===== config.mk =====
export PLATFORM = asap7
export DESIGN_NAME = cal_edge_delay_ctrl
export DESIGN_NICKNAME = d
export VERILOG_FILES = /design/src/rtl/cal_edge_delay_ctrl.sv
export SDC_FILE = /design/constraint.sdc
export NUM_CORES = 1
export LEC_CHECK = 0
export ABC_AREA = 0
export BUFFER_PORTS_ARGS = -buffer_cell BUFx4_ASAP7_75t_R
export CORE_UTILIZATION = 25
export CORNER = BC
export DETAILED_ROUTE_END_ITERATION = 6
export HOLD_SLACK_MARGIN = 6.0
export SKIP_CTS_REPAIR_TIMING = 1
export SYNTH_ARGS = -nofsm -noshare
export SYNTH_HDL_FRONTEND = slang
export SYNTH_SLANG_ARGS = --single-unit

===== constraint.sdc =====
# times in ps, capacitances in fF
create_clock -name CLK -period 322 [get_ports CLK]
set_input_delay 32.2 -clock CLK [delete_from_list [all_inputs] [get_ports CLK]]
set_output_delay 32.2 -clock CLK [all_outputs]
set_load 1 [all_outputs]

===== src/rtl/cal_edge_delay_ctrl.sv =====
// Coarse/fine edge-delay controller for the calibration-injection delay chain.
// A trigger after arm waits coarse+1 cycles, then drives a PULSE_LEN-cycle edge with a frozen tap select.
module cal_edge_delay_ctrl #(
  parameter int COARSE_W  = 8,
  parameter int TAP_W     = 4,
  parameter int PULSE_LEN = 4,
  parameter int MISS_W    = 8
) (
  input  logic                CLK,
  input  logic                RST_B,
  input  logic                cfg_valid,
  output logic                cfg_ready,
  input  logic [COARSE_W-1:0] cfg_coarse,
  input  logic [TAP_W-1:0]    cfg_fine,
  input  logic                arm,
  input  logic                abort,
  input  logic                trig,
  output logic [TAP_W-1:0]    tap_sel,
  output logic                edge_out,
  output logic                busy,
  output logic                done,
  output logic [MISS_W-1:0]   miss_cnt,
  output logic [2:0]          state_dbg
);

  // Handshake: a setting transfers on a rising CLK edge where cfg_valid and cfg_ready
  // are both high and abort is low; cfg_ready is high only in IDLE and cfg_valid is
  // ignored (not queued) elsewhere.

  localparam int PCNT_W = (PULSE_LEN > 1) ? $clog2(PULSE_LEN) : 1;
  localparam logic [PCNT_W-1:0] PULSE_LAST = PCNT_W'(PULSE_LEN - 1);

  typedef enum logic [2:0] {
    S_IDLE  = 3'd0,
    S_ARMED = 3'd1,
    S_COUNT = 3'd2,
    S_FIRE  = 3'd3,
    S_DONE  = 3'd4
  } state_t;

  state_t              state;
  state_t              next_state;
  logic [COARSE_W-1:0] coarse_q;
  logic [COARSE_W-1:0] counter;
  logic [PCNT_W-1:0]   pulse_cnt;
  logic                cfg_xfer;
  logic                miss_inc;

  assign state_dbg = state;

  always_comb begin
    next_state = state;
    cfg_xfer   = 1'b0;
    miss_inc   = trig && (state != S_ARMED);
    if (abort) begin
      next_state = S_IDLE;
    end else begin
      case (state)
        S_IDLE: begin
          cfg_xfer = cfg_valid;
          if (arm) next_state = S_ARMED;
        end
        S_ARMED: begin
          if (trig) next_state = (coarse_q == '0) ? S_FIRE : S_COUNT;
        end
        S_COUNT: begin
          if (counter == COARSE_W'(1)) next_state = S_FIRE;
        end
        S_FIRE: begin
          if (pulse_cnt == '0) next_state = S_DONE;
        end
        S_DONE:  next_state = S_IDLE;
        default: next_state = S_IDLE;
      endcase
    end
  end

  always_ff @(posedge CLK or negedge RST_B) begin
    if (!RST_B) begin
      state <= S_IDLE;
    end else begin
      state <= next_state;
    end
  end

  // Output flops decode the next state so every output is registered.
  always_ff @(posedge CLK or negedge RST_B) begin
    if (!RST_B) begin
      cfg_ready <= 1'b1;
      busy      <= 1'b0;
      edge_out  <= 1'b0;
      done      <= 1'b0;
    end else begin
      cfg_ready <= (next_state == S_IDLE);
      busy      <= (next_state != S_IDLE);
      edge_out  <= (next_state == S_FIRE);
      done      <= (next_state == S_DONE);
    end
  end

  always_ff @(posedge CLK or negedge RST_B) begin
    if (!RST_B) begin
      coarse_q <= '0;
      tap_sel  <= '0;
    end else if (cfg_xfer) begin
      coarse_q <= cfg_coarse;
      tap_sel  <= cfg_fine;
    end
  end

  always_ff @(posedge CLK or negedge RST_B) begin
    if (!RST_B) begin
      counter <= '0;
    end else if (abort) begin
      counter <= '0;
    end else if (state == S_ARMED && trig && coarse_q != '0) begin
      counter <= coarse_q;
    end else if (state == S_COUNT) begin
      counter <= counter - COARSE_W'(1);
    end
  end

  // Pulse length counter loads on FIRE entry and counts down to the last high cycle.
  always_ff @(posedge CLK or negedge RST_B) begin
    if (!RST_B) begin
      pulse_cnt <= '0;
    end else if (abort) begin
      pulse_cnt <= '0;
    end else if (next_state == S_FIRE && state != S_FIRE) begin
      pulse_cnt <= PULSE_LAST;
    end else if (state == S_FIRE && pulse_cnt != '0) begin
      pulse_cnt <= pulse_cnt - PCNT_W'(1);
    end
  end

  always_ff @(posedge CLK or negedge RST_B) begin
    if (!RST_B) begin
      miss_cnt <= '0;
    end else if (miss_inc && miss_cnt != '1) begin
      miss_cnt <= miss_cnt + MISS_W'(1);
    end
  end

endmodule


==> metrics, run 1 <==
Synth top cells by count DFFASRHQNx1, INVx1, NOR2x1; post-synthesis cell type count 33; Synth Warn # 1; quantity of I/O buffers inserted on ports 36; Area growth syn-to-layout 26.9%; Final Cycle Share 0.674; clock power share 0.191; global route total overflow 0; Internal about 350 uW; DIE HEIGHT about 13 um; Area contributors post-synth DFFASRHQNx1, XNOR2x2, NOR2x1; status finished, final reports clean; RSZ-0062 raised after global routing false; clock slew at reported path FFs 25 ps; routed len/inst 1.50 um; Starting Density 0.258; Slew Limit Fails 0; Reg power frac 0.426; Slew @ Worst Pin around 160 ps; final RePlAce weighted congestion 0.559; startpoint types flop; sw power ~170 uW; die width between 10 and 15 um; Crit Path Max Fanout 24; Top FF cell, synth DFFASRHQNx1; Sw Share 0.330; Longest Clk Path Bufs 2; #FFs+latches synth 36; FP Rows 38; Cell Area, Synth about 28 um^2; maximum vdd drop roughly 2800 uV; reg2reg path depth 3; clk_skew roughly 3.7 ps; count leader, synth DFFASRHQNx1; sequential area share after synthesis 0.492; Util after Layout 0.328; max_cap viols 0; Antenna Cells 0; number of setup violations in the final report 0; PwrDens between 10000 and 15000 nW/um^2; FMAX 4610 MHz; P_leak ~0.018 uW; part of the power in combinational logic 0.382; Root Driver BUFx2; CTS tree built; first-pass GRT wire length around 830 um; Post-synth ARST share 1.00; fin cells around 330; Ports 37; DP HPWL ~380 um; crit path DAT between 200 and 250 ps; # clock sinks 36; post-synth top area cell DFFASRHQNx1; Detailed Route WL around 500 um; share of layout cells above drive strength 1 0.323; Slew Limit Headroom 0.505; via count 1832; later-pin clock latency in the skew report between 30 and 40 ps; fin nets 275; pin count of the biggest net entering global routing 37; Post-DRT Antenna Nets 0; final critical-path required period around 220 ps; Setup CP Type reg2reg; post-placement cell count approximately 330; Overall Power ~520 uW; top-area cell type share of the netlist area 0.492; Worst Hold Class in2async; vias per cell 5.50; Hold Worst Slack roughly 8.0 ps; # DRC 0; number of global-route vias before repair ~1.7k; die area 157 um^2; Req. time, crit path between 300 and 400 ps; Mapped Cells between 150 and 200; CP endpoint kind flop; reg2reg setup slack between 100 and 150 ps; initial DRC count 48; DRT Pass-1 Iters 3; total track usage 0.0416; core area between 100 and 150 um^2; total CTS buffers 5; average cell area after synthesis about 0.15 um^2; final hold vios 0; post-route setup TNS 0 ps; CTS H-Tree Depth 2; R2R Path Start state_dbg[0]; reg2reg end coarse_q[0]
[cell families (layout without fill, tap and decap cells)]
logic type | Yosys count | in the layout | share of synthesized area
XOR/XNOR | 11 | 11 | 0.0636
AND/OR/NAND/NOR | 68 | 68 | 0.233
buffers and inverters | 35 | 71 | 0.0709
AO/OA/AOI/OAI | 35 | 35 | 0.139
other | 1 | 36 | 0.00158
flip-flops | 36 | 36 | 0.492
[flip-flops by register name, summed over array words and instances, names as in the netlist]
name	count
busy	1
miss_cnt	8
cfg_ready	1
state_dbg	2
edge_out	1
done	1
pulse_cnt	2
counter	8
tap_sel	4
coarse_q	8
[per-stage QoR]
step,instance area [um^2],setup WS (ps)
6_report,35.2,105
2_1_floorplan,29.3,138
3_3_place_gp,34.5,114
5_1_grt,35.2,97.4
3_5_place_dp,34.5,111
4_1_cts,35.2,106
[placed cells by master (no fill, tap or decap), drive strengths merged, types with 3 or more instances in the layout]
master     Yosys  layout
OR2            5       5
DFFASRHQN     36      36
NOR2          16      16
AO21          12      12
OR3            6       6
BUF            8      44
OA21           4       4
INV           27      27
AOI21          7       7
OA211          3       3
XNOR2         11      11
AND4           8       8
AND3          10      10
AND2           8       8
NAND2         10      10
TIEHI          1      36
OAI21          4       4
[cell type report]
class | instances | area, um^2
Fill cell | 527 | 72.2
Sequential cell | 36 | 13.6
Multi-Input combinational cell | 114 | 12.1
Timing Repair Buffer | 37 | 3.75
Tap cell | 76 | 2.22
Tie cell | 36 | 1.57
Inverter | 27 | 1.28
Clock buffer | 7 | 0.671
[worst max-delay path, stage by stage, from the launching register on]
cell and delay (ps):
DFFASRHQNx1 61, AND2x4 22, AND4x1 82, OA21x2 32
[metal layers]
layer	up-vias	wire length [um]	global-route usage
M2	1014	202	0.0978
M1	715	-	-
M7	-	0	0
M6	0	0	0
M5	0	23	0.0153
M3	81	234	0.0740
M4	22	41	0.0188
[power groups by stage]
stage | clock network (uW) | registers (uW) | logic [uW]
floorplan | 0 | 220 | 142
global placement | 0 | 226 | 198
detailed placement | 0 | 226 | 199
CTS | 101 | 222 | 200
global route | 105 | 225 | 208
finish | 99.1 | 221 | 198
[how the worst max path moves through the flow]
stage | endpoint | start
2_1_floorplan | miss_cnt[4] | done
3_3_place_gp | coarse_q[0] | state_dbg[0]
3_5_place_dp | coarse_q[0] | state_dbg[0]
4_1_cts | coarse_q[0] | state_dbg[0]
5_1_grt | coarse_q[2] | state_dbg[0]
6_report | coarse_q[0] | state_dbg[0]
(Power assumes the default switching activity.)
==> run 2, diff against run 1 <==
==> constraint.sdc (replaced) <==
# times in ps, capacitances in fF
create_clock -name CLK -period 170 [get_ports CLK]
set_input_delay 17 -clock CLK [delete_from_list [all_inputs] [get_ports CLK]]
set_output_delay 17 -clock CLK [all_outputs]
set_load 1 [all_outputs]
==> metrics, run 2 (synthesis results as in run 1) <==
maximum vdd drop 9740 uV (+240%); post-placement cell count 358 (+10%); CP startpoint state_dbg[0]; R2R Path Start state_dbg[0]; clock slew at reported path FFs 25 ps (about the same); reg2reg path depth 7 (+4); CTS tree built; fin cells 403 (+21%); reg2reg setup slack -12 ps (-117 ps); die width 12.5 um (unchanged); Top Registers coarse_q (8), counter (8), miss_cnt (8); quantity of I/O buffers inserted on ports 36 (unchanged); final critical-path required period 182 ps (-35.4 ps); P_leak 0.0243 uW (+38%); Max stage delay on crit path 58 ps (-24 ps); Req. time, crit path 206 ps (-141 ps); via count 2151 (+17%); Overall Power 1130 uW (+120%); max_cap viols 0 (unchanged); first-pass GRT wire length 861 um (+4.2%); RSZ-0062 raised after global routing true; total track usage 0.0429 (+0.00133); die area 157 um^2 (unchanged); CP endpoint kind flop; final hold vios 0 (unchanged); Longest Clk Path Bufs 2 (unchanged); Area growth syn-to-layout 53.3%; most frequent cells in the layout DFFASRHQNx1, TIEHIx1, BUFx2, BUFx4, BUFx3; Final Cycle Share 1.07 (+0.395); startpoint types flop; Root Driver BUFx2; total CTS buffers 5 (unchanged); Slowest-stage cell, CP DFFASRHQNx1; final RePlAce weighted congestion 0.536 (-4.1%); Post-DRT Antenna Nets 0 (unchanged); CP cell instances AND2x4 > BUFx6f > AND4x2 > BUFx6f > BUFx12f > NOR2x2 > AO21x1; FP Rows 38 (unchanged); number of global-route vias before repair 1866 (+7.9%); status complete, but fails checks; share of layout cells above drive strength 1 0.517 (+0.194); Slew @ Worst Pin 125 ps (-33.6 ps); core area 107 um^2 (unchanged); global route total overflow 0 (unchanged); routed len/inst 1.38 um (-8.0%); later-pin clock latency in the skew report 39 ps (about the same); Crit Path Max Fanout 6 (-75%); Ports 37 (unchanged); Slew Limit Fails 0 (unchanged); Antenna Cells 0 (unchanged); number of setup violations in the final report 27 (+27); CP endpoint tap_sel[0]; fin nets 344 (+25%); DIE HEIGHT 12.5 um (unchanged); FMAX 5500 MHz (+19%); Setup CP Type reg2reg; Slew Limit Headroom 0.610 (+0.105); CTS H-Tree Depth 2 (unchanged); Hold Worst Slack 13.7 ps (+5.70 ps); Starting Density 0.258 (unchanged); PwrDens 26600 nW/um^2 (+81%); crit path DAT 218 ps (-25 ps); clk_skew 3.63 ps (-0.0439 ps); reg2reg end tap_sel[0]; failing checks negative setup slack; CP dominant cell by count BUFx6f; post-place setup slack -7.04 ps (-118 ps); DP HPWL 398 um (+4.3%); # clock sinks 36 (unchanged); Detailed Route WL 558 um (+11%); DRT Pass-1 Iters 2 (-1); initial DRC count 22 (-54%); # DRC 0 (unchanged); final worst setup slack -11.7 ps (-117 ps); Worst Hold Class in2reg; pin count of the biggest net entering global routing 37 (unchanged); vias per cell 5.34 (-3.0%)
[run 2: changes by cell type in the layout (fill, tap and decap cells not counted), moves of 4 or more]
cell,change
NOR2x1,-11
BUFx2,+29
BUFx3,+34
BUFx6f,+4
NOR2x2,+11
[run 2: power by group]
group | internal (uW) | switching, uW | leakage, uW | total, uW
clock | 89.9 | 107 | 0.000538 | 197
sequential | 350 | 45.7 | 0.00404 | 396
combinational | 320 | 218 | 0.0197 | 538
[run 2: stage by stage]
step                      area, um^2  TNS (ps)   util
after floorplan                 29.6     -29.4      -
after detailed placement        37.8     -26.3  0.351
after global placement          37.8     -21.5  0.351
after global routing            42.5      -334  0.396
after CTS                       38.5      -114  0.358
final                           42.5      -198  0.396
[run 2: worst min-delay path by stage]
stage                     startpoint           to  slack, ps  cells past startpoint
after detailed placement       RST_B  miss_cnt[5]         31                      1
after global routing            trig  miss_cnt[0]         13                      3
final                          abort    cfg_ready         14                      4
after CTS                      RST_B  miss_cnt[6]        -13                      1
after global placement         RST_B  miss_cnt[4]         31                      1
after floorplan                RST_B    cfg_ready         -9                      0
[run 2: final cells by class]
type                    instances  area [um^2]
repair buffers                106         9.94
inverters                      27         1.30
flip-flops and latches         36         13.6
multi-input cells             114         13.1
clock buffers                   7        0.671
tie cells                      36         1.57
fillers                       520         64.9
clock inverters                 1       0.0729
well taps                      76         2.22
[run 2: routing by layer]
metal | global-route usage | routed length, um | part of all wire
M2 | 0.105 | 225 | 0.40
M3 | 0.0750 | 265 | 0.47
M4 | 0.0214 | 58 | 0.10
M5 | 0.0116 | 8 | 0.014
M6 | 0 | 0 | 0
M7 | 0 | 0 | 0
[run 2: critical path: cells and delay by family (launching register included)]
kind,cells,cell delay (ps)
AOI/OAI and AO/OA,1,16
DFF,1,58
and+or+nand+nor,3,58
buffers and inverters,3,43
